### config.mk
export PLATFORM = asap7
export DESIGN_NAME = dbus_arbiter
export DESIGN_NICKNAME = d
export VERILOG_FILES = /design/src/rtl/dbus_arbiter.sv
export SDC_FILE = /design/constraint.sdc
export NUM_CORES = 1
export LEC_CHECK = 0
export BUFFER_PORTS_ARGS = -buffer_cell BUFx2_ASAP7_75t_R
export CAP_MARGIN = 40
export CORE_MARGIN = 1
export CORE_UTILIZATION = 27
export CORNER = WC
export DETAILED_ROUTE_END_ITERATION = 12
export PLACE_DENSITY = 0.94
export SETUP_SLACK_MARGIN = 40.0
export SYNTH_ARGS = -nofsm -noshare
export SYNTH_HDL_FRONTEND = slang
export SYNTH_SLANG_ARGS = --single-unit
### constraint.sdc
# times in ps, capacitances in fF
create_clock -name i_Clk -period 300 [get_ports i_Clk]
set_input_delay 30 -clock i_Clk [delete_from_list [all_inputs] [get_ports i_Clk]]
set_output_delay 30 -clock i_Clk [all_outputs]
set_load 3 [all_outputs]
### src/rtl/dbus_arbiter.sv
// Two-master data-bus arbiter: registered grant, round-robin on contention, zero-bubble handover.
// Optional burst limit compiled in with DBUS_ARB_BURST_LIMIT_EN.
module dbus_arbiter #(
    parameter int BUS_WORD_ADDR_WIDTH = 16,
    parameter int BURST_MAX           = 16
) (
    input  logic                           i_Clk,
    input  logic                           i_Rst,
    input  logic                           i_M0_Req,
    input  logic                           i_M1_Req,
    output logic                           o_M0_Gnt,
    output logic                           o_M1_Gnt,
    input  logic [BUS_WORD_ADDR_WIDTH-1:0] i_M0_Addr,
    input  logic                           i_M0_WE,
    input  logic [3:0]                     i_M0_ByteEn,
    input  logic [31:0]                    i_M0_WD,
    output logic [31:0]                    o_M0_RD,
    input  logic [BUS_WORD_ADDR_WIDTH-1:0] i_M1_Addr,
    input  logic                           i_M1_WE,
    input  logic [3:0]                     i_M1_ByteEn,
    input  logic [31:0]                    i_M1_WD,
    output logic [31:0]                    o_M1_RD,
    output logic [BUS_WORD_ADDR_WIDTH-1:0] o_DBus_Addr,
    output logic                           o_DBus_WE,
    output logic [3:0]                     o_DBus_ByteEn,
    output logic [31:0]                    o_DBus_WD,
    input  logic [31:0]                    i_DBus_RD,
    output logic [1:0]                     o_Owner
);

    // state | meaning
    // IDLE  | no master owns the bus, slave side driven to 0
    // OWN0  | M0 (CPU) owns the bus
    // OWN1  | M1 (DMA/debug) owns the bus
    typedef enum logic [1:0] {
        IDLE = 2'b00,
        OWN0 = 2'b01,
        OWN1 = 2'b10
    } state_t;

    if (BURST_MAX < 2 || BURST_MAX > 256) begin : g_bad_burst_max
        $error("dbus_arbiter: BURST_MAX must be within 2..256");
    end

    state_t state_q, state_d;
    logic   last_q, last_d;
    logic   burst_expired;

`ifdef DBUS_ARB_BURST_LIMIT_EN
    localparam logic [7:0] BURST_LAST = 8'(BURST_MAX - 1);

    logic [7:0] burst_cnt_q, burst_cnt_d;

    assign burst_expired = (burst_cnt_q == BURST_LAST);

    // Counts granted cycles of the current owner; any grant change restarts it.
    always_comb begin
        burst_cnt_d = burst_cnt_q;
        if (state_d != state_q || state_d == IDLE) begin
            burst_cnt_d = 8'd0;
        end else if (!burst_expired) begin
            burst_cnt_d = burst_cnt_q + 8'd1;
        end
    end

    always_ff @(posedge i_Clk or posedge i_Rst) begin
        if (i_Rst) begin
            burst_cnt_q <= 8'd0;
        end else begin
            burst_cnt_q <= burst_cnt_d;
        end
    end
`else
    assign burst_expired = 1'b0;
`endif

    always_ff @(posedge i_Clk or posedge i_Rst) begin
        if (i_Rst) begin
            state_q <= IDLE;
            last_q  <= 1'b1;
        end else begin
            state_q <= state_d;
            last_q  <= last_d;
        end
    end

    // last_q names the master that most recently gave up the bus.
    always_comb begin
        state_d = state_q;
        last_d  = last_q;
        case (state_q)
            IDLE: begin
                if (i_M0_Req && i_M1_Req) begin
                    state_d = last_q ? OWN0 : OWN1;
                end else if (i_M0_Req) begin
                    state_d = OWN0;
                end else if (i_M1_Req) begin
                    state_d = OWN1;
                end
            end
            OWN0: begin
                if (!i_M0_Req || (burst_expired && i_M1_Req)) begin
                    last_d  = 1'b0;
                    state_d = i_M1_Req ? OWN1 : IDLE;
                end
            end
            OWN1: begin
                if (!i_M1_Req || (burst_expired && i_M0_Req)) begin
                    last_d  = 1'b1;
                    state_d = i_M0_Req ? OWN0 : IDLE;
                end
            end
            default: begin
                state_d = IDLE;
            end
        endcase
    end

    // Write enable is qualified by the owner's request so a released master never writes.
    always_comb begin
        o_M0_Gnt      = 1'b0;
        o_M1_Gnt      = 1'b0;
        o_Owner       = 2'b00;
        o_DBus_Addr   = '0;
        o_DBus_WE     = 1'b0;
        o_DBus_ByteEn = 4'h0;
        o_DBus_WD     = 32'h0;
        case (state_q)
            OWN0: begin
                o_M0_Gnt      = 1'b1;
                o_Owner       = 2'b01;
                o_DBus_Addr   = i_M0_Addr;
                o_DBus_WE     = i_M0_WE & i_M0_Req;
                o_DBus_ByteEn = i_M0_ByteEn;
                o_DBus_WD     = i_M0_WD;
            end
            OWN1: begin
                o_M1_Gnt      = 1'b1;
                o_Owner       = 2'b10;
                o_DBus_Addr   = i_M1_Addr;
                o_DBus_WE     = i_M1_WE & i_M1_Req;
                o_DBus_ByteEn = i_M1_ByteEn;
                o_DBus_WD     = i_M1_WD;
            end
            default: begin
            end
        endcase
    end

    assign o_M0_RD = i_DBus_RD;
    assign o_M1_RD = i_DBus_RD;

endmodule

### After elaboration in Yosys (flattened, before gate mapping)

Index checks and enable logic that the tools add are counted.

* add/subtract/negate cells: 0
* multipliers: 0
* div/mod/pow operators: 0
* $lt $le $gt $ge: 0
* equal/unequal tests: 5
* shift operators: 0
* muxes and demuxes: 19
* bitwise logic cells: 2
* reductions and logical operators: 5

Operators with widths (count)
* $pmux W32 S2: 1
* $pmux W16 S2: 1
* $mux W2: 7
* $pmux W4 S2: 1
* $pmux W2 S3: 1
* $reduce_and A3 Y1: 2
* $mux W1: 5
* $ne A2 B2 Y1 const B: 2
* $ne A4 B4 Y1 const B: 1
* $pmux W1 S2: 2
* $pmux W2 S2: 1
* $and A1 B1 Y1: 2
* $eq A2 B1 Y1 const B: 1
* $eq A2 B2 Y1 const B: 1
* $logic_not A2 Y1: 1
* $reduce_bool A2 Y1: 1
* $logic_and A1 B1 Y1: 1

* register bits after elaboration: 3
* latch bits: 0
* RAM bits: 0
* bits in read-only memories: 0
* input port bits: 142
* output and inout bits: 121
* logic and storage cells: 33
* memories kept: 0

### Depth between registers and ports, before layout

Gate-level depths: netlist (run 1).

* word-level depth: 4
* mapped depth: 4
* mapped depth without buffers: 3

### Worst setup path before layout (run 1)

No wires, ideal clock.

* path type: reg-to-output
* start: register state_q[0]
* end: output o_DBus_WD[22]
* arrival time: 253.0 ps
* required time: 270.0 ps
* setup slack: 17.0 ps
* stages on the path, launching flop included: 5
* buffers on the path: 1
* cells stage by stage: DFFASRHQNx1 -> INVx2 -> AND2x4 -> BUFx6f -> AO22x2

* word-level cells in the longest chain between the ends: 2
* elaborated cells on any way between the ends: 3
* those cells by class: eq/ne: 2; mux: 1

Ends and longest elaborated chain
* start, declared: RTL line 45 `state_t state_q, state_d;`
* start signal, assigned: RTL line 82 `state_q <= state_d;`
* $eq A2 B2 Y1 / $eq A2 B1 Y1 (equally long branches): RTL line 128 `case (state_q)`
* $pmux W32 S2 *: RTL line 128
* end, declared: RTL line 26 `output logic [31:0] o_DBus_WD,`

Every way passes the cells marked *; elsewhere a longest branch is shown, timed or not.

### Worst setup path after layout (run 1)

* start: register state_q[0]
* end: output o_DBus_Addr[8]

* word-level cells in the longest chain between the ends: 2
* elaborated cells on any way between the ends: 3
* those cells by class: eq/ne: 2; mux: 1

Ends and longest elaborated chain
* $eq A2 B2 Y1 / $eq A2 B1 Y1 (equally long branches): RTL line 128
* $pmux W16 S2 *: RTL line 128
* end, declared: RTL line 23 `output logic [BUS_WORD_ADDR_WIDTH-1:0] o_DBus_Addr,`

Marks and branches as above.

==> run summary, run 1 <==
Root Buffer = BUFx2_ASAP7_75t_R
Syn Area/Cell = 0.110 um^2
result of the run = finished with violations
height of the chip = 9.75 um
fraction of the mapped netlist area in simple logic gates = 0.0288
maximum number of pins on one net before global-route repair = 30
share of synthesized registers carrying an async set or reset = 1.00
highest attainable clock frequency = 2760 MHz
Arr. time, crit path = 332 ps
final routed DRC violation total = 0
floorplan core area = 58.4 um^2
area fraction in compound gates after synthesis = 0.514
most frequent cells after synthesis = 66 x BUFx2_ASAP7_75t_R, 49 x AO22x2_ASAP7_75t_R, 8 x BUFx4f_ASAP7_75t_R
maximum level of the CTS H-tree = 1
final cell count without fillers = 311
total via count in the routed design = 1914
adder-cell area share of the yosys netlist = 0
instance count of the mapped netlist = 147
critical path type = reg2out
nets@finish = 398
Synth area leader = AO22x2_ASAP7_75t_R
headroom to the max-slew limit = 0.800
setup repair after global routing missed its margin = yes
largest buffer count on any clock path = 2
P&R area growth vs syn = 86.8%
dominant combinational cell family by area after synthesis = compound AO/OA/AOI/OAI gates
sequential area share after synthesis = 0.0701
Netlist cell types = 14
number of buffers inserted during clock tree synthesis = 3
most used flip-flop cell after synthesis = DFFASRHQNx1_ASAP7_75t_R
TritonCTS clock tree = done
chip width = 9.75 um
average wire length per cell after detail routing = 2.09 um
hold violation count in the final report = 0
portion of the clock cycle consumed by the worst path in the final layout = 1.21
post-detailed-placement half-perimeter wirelength = 521 um
fraction of layout cells with a size suffix above 1 = 0.961
CP endpoint kind = output pin
Post-Route WL = 651 um
First DRT Iteration DRCs = 23
post-route antenna net violation count = 0
synthesized flop and latch total = 3
max cap viols = 0
area share of the largest cell type after synthesis = 0.440
final setup violating endpoints = 57
via count of the first global-routing pass = 1943
effective utilization at floorplan = 0.278
number of iterations in the first detailed-routing pass = 2
most frequently used cell type in the post-synthesis netlist = BUFx2_ASAP7_75t_R
maximum fanout encountered on the critical timing path = 25
Synth area leaders = AO22x2_ASAP7_75t_R 44%, BUFx2_ASAP7_75t_R 30%, DFFASRHQNx1_ASAP7_75t_R 7.0%
number of clock sinks = 3
Lkg Pwr = 0.527 uW
element type at the critical path start = flop
later-pin clock latency in the skew report = 51 ps
peak supply drop = 1330 uV
clock slew at the register clock pins of the worst setup and hold paths = 15 ps
I/O Buffers = 166
All-Layer GR Usage = 0.0781
Site Rows = 28
Yosys Warn Count = 1
drt via density = 6.15
post-placement cell count = 302
XOR/XNOR share of the synthesized area = 0
clock period minus final worst setup slack = 362 ps
Power Density = 7630 nW/um^2
final estimated routing congestion in global placement = 0.543
Antenna Cells = 0
Die Outline Area = 95.1 um^2
Tightest Pin Transition = 64.1 ps
synthesized cell area = 16.2 um^2
Crit path required time = 270 ps
failing checks = setup timing
Final Slew Violations = 0
global-route wire length before repair = 966 um
Setup Skew = 2.48 ps
Power Total = 231 uW
hold crit path type = in2reg
Overflow after GRT = 0
number of I/O pins = 263
worst setup slack after layout = -61.8 ps
worst max-delay path, cell delays in order (launching register included):
cell and delay, ps:
DFFASRHQNx1_ASAP7_75t_R 101, INVx2_ASAP7_75t_R 21, AND2x4_ASAP7_75t_R 39, BUFx12f_ASAP7_75t_R 34
AO22x2_ASAP7_75t_R 49, BUFx6f_ASAP7_75t_R 29
registers in the layout, indices dropped and copies added, names as in the netlist:
name and flops:
state_q 2, last_q 1
power breakdown:
group / internal, uW / leakage (uW) / switching, uW
Combinational: 123 / 0.517 / 80.5
Sequential: 10.3 / 0.00671 / 1.75
Clock: 10.3 / 0.00377 / 4.90
through the flow:
step | hold slack [ps] | setup WS (ps) | area [um^2] | setup TNS (ps) | util
2_1_floorplan | 10.9 | 17.3 | 16.6 | 0 | -
3_3_place_gp | 39.1 | -15.5 | 24.8 | -429 | 0.425
3_5_place_dp | 40.9 | -16.2 | 24.8 | -587 | 0.425
4_1_cts | 11.2 | -61.4 | 29.7 | -2947 | 0.508
5_1_grt | 10.4 | -70.9 | 30.3 | -3665 | 0.519
6_report | 11.8 | -61.8 | 30.3 | -3115 | 0.519
placed cells by master (no fill, tap or decap), types with 2 or more instances in the layout:
cell and instances:
BUFx3_ASAP7_75t_R 4, BUFx2_ASAP7_75t_R 117, AND2x4_ASAP7_75t_R 2, AO22x2_ASAP7_75t_R 52, DFFASRHQNx1_ASAP7_75t_R 3, NOR2x1_ASAP7_75t_R 2
OA21x2_ASAP7_75t_R 5, BUFx12f_ASAP7_75t_R 5, TIEHIx1_ASAP7_75t_R 3, INVx1_ASAP7_75t_R 2, BUFx6f_ASAP7_75t_R 56, INVx2_ASAP7_75t_R 2
cells by family (layout without fill, tap and decap cells):
| family | after synthesis | after routing |
|---|---|---|
| AOI/OAI and AO/OA | 59 | 59 |
| buffers and inverters | 80 | 186 |
| DFF | 3 | 3 |
| other | 1 | 3 |
| and+or+nand+nor | 4 | 4 |
path summary, 6_finish.rpt:
| path | start | end | slack, ps | depth (start not counted) |
|---|---|---|---|---|
| worst max-delay path | state_q[0]$_DFFE_PP0P_ | o_DBus_Addr[8] | -62 | 5 |
| worst min-delay path | i_M1_Req | state_q[1]$_DFFE_PP0P_ | 12 | 2 |
| worst min register to register | last_q$_DFFE_PP1P_ | last_q$_DFFE_PP1P_ | 125 | 2 |
| max in group asynchronous | i_Rst | last_q$_DFFE_PP1P_ | 248 | 3 |
| min in group asynchronous | i_Rst | state_q[1]$_DFFE_PP0P_ | 14 | 3 |
| worst max register to register | state_q[1]$_DFFE_PP0P_ | state_q[1]$_DFFE_PP0P_ | 19 | 5 |
layer usage:
metal	routed length, um	part of all wire	vias to the layer above	GRT usage
M1	-	-	687	-
M2	176	0.27	844	0.122
M3	277	0.43	182	0.145
M4	80	0.12	162	0.0380
M5	99	0.15	39	0.0686
M6	17	0.026	0	0.0225
M7	0	0	-	0
area by class of cell:
| cell class | instances | area, um^2 |
|---|---|---|
| timing repair buffer | 178 | 18.1 |
| tie | 3 | 0.131 |
| sequential | 3 | 1.14 |
| inverter | 4 | 0.204 |
| fill | 279 | 28.1 |
| clock buffer | 4 | 0.292 |
| tap | 56 | 1.63 |
| multi-input combinational | 63 | 8.85 |
repair_timing:
action,CTS,global route
pin swaps,1,1
cloned,0,1
hold buffers,1,0
resized for setup,117,11
endpoints found under the setup margin,59,59
endpoints found under the hold margin,3,0
setup buffers,1,2
Power figures use the tool's default switching activity.
==> run 2, diff against run 1 <==
MAX_ROUTING_LAYER = M5   (was not set)
==> run 2 against run 1 <==
Net effect:
- the flow still finishes with violations (setup timing)
- total power fell by 0.65%
- routed wire length fell by 1.1%
- critical path depth did not move
- core utilization fell by 0.25 points
- non-clock buffer count fell by 1
- critical endpoint is now o_DBus_WD[7]
- largest cell class unchanged
- highest routed layer is now M5
==> run summary, run 2 (synthesized netlist as in run 1, its figures left out) <==
setup repair after global routing missed its margin = yes
global-route wire length before repair = 970 um
Root Buffer = BUFx2_ASAP7_75t_R
fraction of layout cells with a size suffix above 1 = 0.957
total via count in the routed design = 1907
final setup violating endpoints = 57
Post-Route WL = 644 um
Crit path max-delay family = flip-flops
worst flop-to-flop path endpoint = state_q[1]$_DFFE_PP0P_
Antenna Cells = 0
First DRT Iteration DRCs = 24
TritonCTS clock tree = done
most frequent standard cell in the layout excluding fill and tap cells = BUFx2_ASAP7_75t_R
number of I/O pins = 263
commonest non-fill, non-tap cells in the layout = 116 x BUFx2_ASAP7_75t_R, 55 x BUFx6f_ASAP7_75t_R, 51 x AO22x2_ASAP7_75t_R
Largest register FFs = 2
worst hold slack across all endpoints = 10.4 ps
Post-Place Cell Area = 24.8 um^2
floorplan core area = 58.4 um^2
Arr. time, crit path = 335 ps
Overflow after GRT = 0
average wire length per cell after detail routing = 2.08 um
maximum number of pins on one net before global-route repair = 30
P&R area growth vs syn = 85.9%
later-pin clock latency in the skew report = 52 ps
R2R depth = 5
hold path cells = 2
Die Outline Area = 95.1 um^2
final routed DRC violation total = 0
Crit path required time = 270 ps
Lkg Pwr = 0.523 uW
result of the run = finished with violations
final estimated routing congestion in global placement = 0.576
Final Slew Violations = 0
failing checks = setup timing
portion of the clock cycle consumed by the worst path in the final layout = 1.22
number of buffers inserted during clock tree synthesis = 3
maximum fanout encountered on the critical timing path = 25
ordered list of cells on the worst path = INVx2, AND2x4, BUFx12f, AO22x2, BUFx6f
height of the chip = 9.75 um
Setup Skew = 3.04 ps
effective utilization at floorplan = 0.278
top register by number of flip-flops = state_q
M2 routed wirelength after detailed routing = 190 um
startpoint of the tightest hold check path = i_M1_Req
peak supply drop = 1240 uV
max cap viols = 0
Power Density = 7610 nW/um^2
I/O Buffers = 166
nets@finish = 397
highest attainable clock frequency = 2740 MHz
number of iterations in the first detailed-routing pass = 3
drt via density = 6.15
chip width = 9.75 um
post-route cell area = 30.2 um^2
clock period minus final worst setup slack = 365 ps
internal power contribution = 142 uW
post-detailed-placement half-perimeter wirelength = 522 um
Reg-to-Reg Start = state_q[1]$_DFFE_PP0P_
CP endpoint kind = output pin
Tightest Pin Transition = 63.9 ps
maximum level of the CTS H-tree = 1
cell with the biggest individual delay on the critical path = DFFASRHQNx1_ASAP7_75t_R
Power Total = 230 uW
part of the power in the clock network = 0.067
portion of total power attributed to combinational logic = 0.880
M4 wire length = 86 um
largest buffer count on any clock path = 2
worst setup slack after layout = -64.5 ps
hold crit path type = in2reg
worst path buffer plus inverter count = 3
clock slew at the register clock pins of the worst setup and hold paths = 16 ps
net switching component of the power = 86.7 uW
core utilization of the finished layout = 0.517
Site Rows = 28
All-Layer GR Usage = 0.102
via count of the first global-routing pass = 1991
part of the total power dissipated in sequential elements = 0.053
registers with the most flip-flops = state_q: 2 flops, last_q: 1 flops
number of clock sinks = 3
wire length on M3 = 246 um
Crit path largest cell delay = 108 ps
slack of the worst reg-to-reg path = 19 ps
switching share of power = 0.378
hold violation count in the final report = 0
uppermost routed layer = M5
headroom to the max-slew limit = 0.800
element type at the critical path start = flop
post-route antenna net violation count = 0
minimum setup slack after placement = -18.2 ps
critical path type = reg2out
end point of the most critical hold path = state_q[1]$_DFFE_PP0P_
==> run 2: cell count changes in the layout (fill, tap and decap cells not counted) <==
cell,delta
AO22x2_ASAP7_75t_R,-1
BUFx3_ASAP7_75t_R,+1
AO22x1_ASAP7_75t_R,+1
BUFx2_ASAP7_75t_R,-1
BUFx6f_ASAP7_75t_R,-1
==> run 2: worst max-delay path by stage <==
stage / startpoint / to / slack [ps] / depth (start not counted)
floorplan: state_q[0]$_DFFE_PP0P_ / o_DBus_Addr[0] / 17 / 4
global placement: state_q[0]$_DFFE_PP0P_ / o_DBus_Addr[15] / -16 / 5
detailed placement: state_q[0]$_DFFE_PP0P_ / o_DBus_Addr[15] / -18 / 5
CTS: state_q[1]$_DFFE_PP0P_ / o_DBus_WD[31] / -61 / 5
global route: state_q[1]$_DFFE_PP0P_ / o_DBus_WD[7] / -73 / 5
finish: state_q[1]$_DFFE_PP0P_ / o_DBus_WD[7] / -65 / 5
==> run 2: area by class of cell <==
type / instances / area, um^2
fillers: 285 / 28.2
repair buffers: 177 / 17.9
multi-input cells: 63 / 8.84
well taps: 56 / 1.63
flip-flops and latches: 3 / 1.14
clock buffers: 4 / 0.292
inverters: 4 / 0.204
tie cells: 3 / 0.131
==> run 2: power by group through the flow <==
stage	Combinational, uW	Sequential (uW)	Clock, uW
6_report	202	12.1	15.5
5_1_grt	209	12.3	16.1
4_1_cts	198	12.1	15.5
3_5_place_dp	147	12.3	0
3_3_place_gp	146	12.2	0
2_1_floorplan	119	12.1	0
==> run 2: stage by stage <==
stage	TNS (ps)	instances
final	-3264	310
after global routing	-3772	310
after CTS	-3004	308
after detailed placement	-648	302
after global placement	-433	302
after floorplan	0	149
==> run 2: what timing repair did <==
action                                 in CTS  in global routing
setup buffers                               1                  1
endpoints found under the hold margin       3                  0
gates cloned                                0                  1
hold buffers                                1                  0
setup endpoints to repair                  59                 59
resized for setup                         119                  7
pin swaps                                   2                  1
==> run 2: layer usage <==
| metal | GRT usage | vias to the layer above |
|---|---|---|
| M6 | - | 0 |
| M3 | 0.135 | 186 |
| M1 | - | 685 |
| M4 | 0.0430 | 213 |
| M7 | - | - |
| M5 | 0.0862 | 0 |
| M2 | 0.129 | 823 |
==> run 2: worst reg2reg max path, stage by stage, from the launching register on <==
cell	delay, ps
DFFASRHQNx1_ASAP7_75t_R	108
INVx2_ASAP7_75t_R	24
BUFx2_ASAP7_75t_R	30
BUFx3_ASAP7_75t_R	26
OA21x2_ASAP7_75t_R	32
OA21x2_ASAP7_75t_R	31
==> run 3, diff against run 2 <==
SKIP_LAST_GASP = 1   (was not set)
==> run 3 against run 2 <==
Net effect:
- the flow still finishes with violations (setup timing)
- clock skew decreased by 0.063 ps
- worst hold slack about the same
- total power fell by 20%
- critical path type unchanged
- combinational power down 22%
- core utilization down 6.8 points
- first-iteration DRC count up 140%
- sequential share of layout area increased by 0.57 points
==> run summary, run 3 (synthesized netlist as in run 1, its figures left out) <==
result of the run = finished with violations
failing checks = setup timing
P&R area growth vs syn = 61.4%
maximum number of pins on one net before global-route repair = 30
end point of the most critical hold path = state_q[1]$_DFFE_PP0P_
switching share of power = 0.429
number of iterations in the first detailed-routing pass = 2
max cap viols = 0
Die Outline Area = 95.1 um^2
post-route cell area = 26.2 um^2
Post-Place Cell Area = 24.8 um^2
post-route antenna net violation count = 0
via count of the first global-routing pass = 1930
TNS Setup = -3405 ps
hold violation count in the final report = 0
headroom to the max-slew limit = 0.803
chip width = 9.75 um
Setup Skew = 2.97 ps
floorplan core area = 58.4 um^2
number of I/O pins = 263
hold path cells = 2
Final Slew Violations = 0
Power Total = 184 uW
total via count in the routed design = 1912
worst flop-to-flop path endpoint = state_q[1]$_DFFE_PP0P_
Site Rows = 28
Arr. time, crit path = 335 ps
I/O Buffers = 166
hold crit path type = in2reg
setup repair after global routing missed its margin = yes
internal power contribution = 105 uW
clock period minus final worst setup slack = 365 ps
layout filler cell count = 295
height of the chip = 9.75 um
drt via density = 6.19
TritonCTS clock tree = done
element type at the critical path start = flop
critical path type = reg2out
top register by number of flip-flops = state_q
number of buffers inserted during clock tree synthesis = 3
cell with the biggest individual delay on the critical path = DFFASRHQNx1_ASAP7_75t_R
Post-Route WL = 595 um
Largest register FFs = 2
most frequent standard cell in the layout excluding fill and tap cells = BUFx2_ASAP7_75t_R
worst path buffer plus inverter count = 3
Reg-to-Reg Start = state_q[1]$_DFFE_PP0P_
portion of total power attributed to combinational logic = 0.851
Crit path largest cell delay = 108 ps
Lkg Pwr = 0.364 uW
number of clock sinks = 3
slack of the worst reg-to-reg path = 18 ps
Power Density = 7050 nW/um^2
worst setup slack after layout = -65.2 ps
Crit path required time = 270 ps
minimum setup slack after placement = -18.2 ps
startpoint of the tightest hold check path = i_M1_Req
Crit path max-delay family = flip-flops
post-detailed-placement half-perimeter wirelength = 522 um
CP endpoint kind = output pin
ordered list of cells on the worst path = INVx2, AND2x4, BUFx12f, AO22x2, BUFx2
Overflow after GRT = 0
net switching component of the power = 79.1 uW
R2R depth = 5
registers with the most flip-flops = state_q: 2 flops, last_q: 1 flops
final setup violating endpoints = 57
Tightest Pin Transition = 63.0 ps
commonest non-fill, non-tap cells in the layout = 166 x BUFx2_ASAP7_75t_R, 50 x AO22x2_ASAP7_75t_R, 5 x OA21x2_ASAP7_75t_R
clock slew at the register clock pins of the worst setup and hold paths = 16 ps
average wire length per cell after detail routing = 1.93 um
effective utilization at floorplan = 0.278
largest buffer count on any clock path = 2
final routed DRC violation total = 0
Antenna Cells = 0
First DRT Iteration DRCs = 57
part of the total power dissipated in sequential elements = 0.066
Root Buffer = BUFx2_ASAP7_75t_R
highest attainable clock frequency = 2740 MHz
later-pin clock latency in the skew report = 52 ps
final estimated routing congestion in global placement = 0.576
maximum level of the CTS H-tree = 1
All-Layer GR Usage = 0.0941
nets@finish = 396
fraction of layout cells with a size suffix above 1 = 0.953
maximum fanout encountered on the critical timing path = 29
part of the power in the clock network = 0.084
peak supply drop = 1110 uV
portion of the clock cycle consumed by the worst path in the final layout = 1.22
global-route wire length before repair = 902 um
run 3: changes by cell type in the layout (fill, tap and decap cells not counted), sizes merged:
| cell | before | now |
|---|---|---|
| BUF | 181 | 180 |
run 3: per-layer routing:
layer | GRT usage | wire [um] | vias to the layer above
M7 | - | 0 | -
M6 | - | 0 | 0
M5 | 0.0770 | 106 | 0
M4 | 0.0422 | 78 | 210
M3 | 0.120 | 227 | 194
M2 | 0.125 | 182 | 825
M1 | - | - | 683
run 3: what timing repair did:
action,4_1_cts,5_1_grt
endpoints found under the setup margin,59,59
resized for setup,13,8
cloned,0,0
hold buffers,1,0
setup buffers,1,1
pin swaps,1,0
hold endpoints to repair,3,0
run 3: final cells by class:
cell class	count	area, um^2	area share
timing repair buffer	176	14.0	0.533
multi-input combinational	63	8.82	0.337
tap	56	1.63	0.0624
sequential	3	1.14	0.0434
clock buffer	4	0.292	0.0111
inverter	4	0.204	0.00780
tie	3	0.131	0.00501
run 3: how the worst max path moves through the flow:
stage                           start          endpoint  cells after the start
2_1_floorplan  state_q[0]$_DFFE_PP0P_    o_DBus_Addr[0]                      4
3_3_place_gp   state_q[0]$_DFFE_PP0P_   o_DBus_Addr[15]                      5
3_5_place_dp   state_q[0]$_DFFE_PP0P_   o_DBus_Addr[15]                      5
4_1_cts        state_q[1]$_DFFE_PP0P_     o_DBus_WD[31]                      5
5_1_grt        state_q[1]$_DFFE_PP0P_  o_DBus_ByteEn[3]                      5
6_report       state_q[1]$_DFFE_PP0P_      o_DBus_WD[5]                      5
run 3: power by group through the flow:
stage               clock [uW]  combinational [uW]  sequential [uW]
detailed placement           0                 147             12.3
finish                    15.5                 157             12.1
global route              16.1                 163             12.3
global placement             0                 146             12.2
CTS                       15.5                 156             12.1
floorplan                    0                 119             12.1
run 3: stage by stage:
stage / cells / hold WS [ps] / util
4_1_cts: 308 / 10.3 / 0.444
6_report: 309 / 10.3 / 0.449
2_1_floorplan: 149 / 10.9 / -
5_1_grt: 309 / 10.0 / 0.449
3_3_place_gp: 302 / 39.1 / 0.425
3_5_place_dp: 302 / 40.7 / 0.425
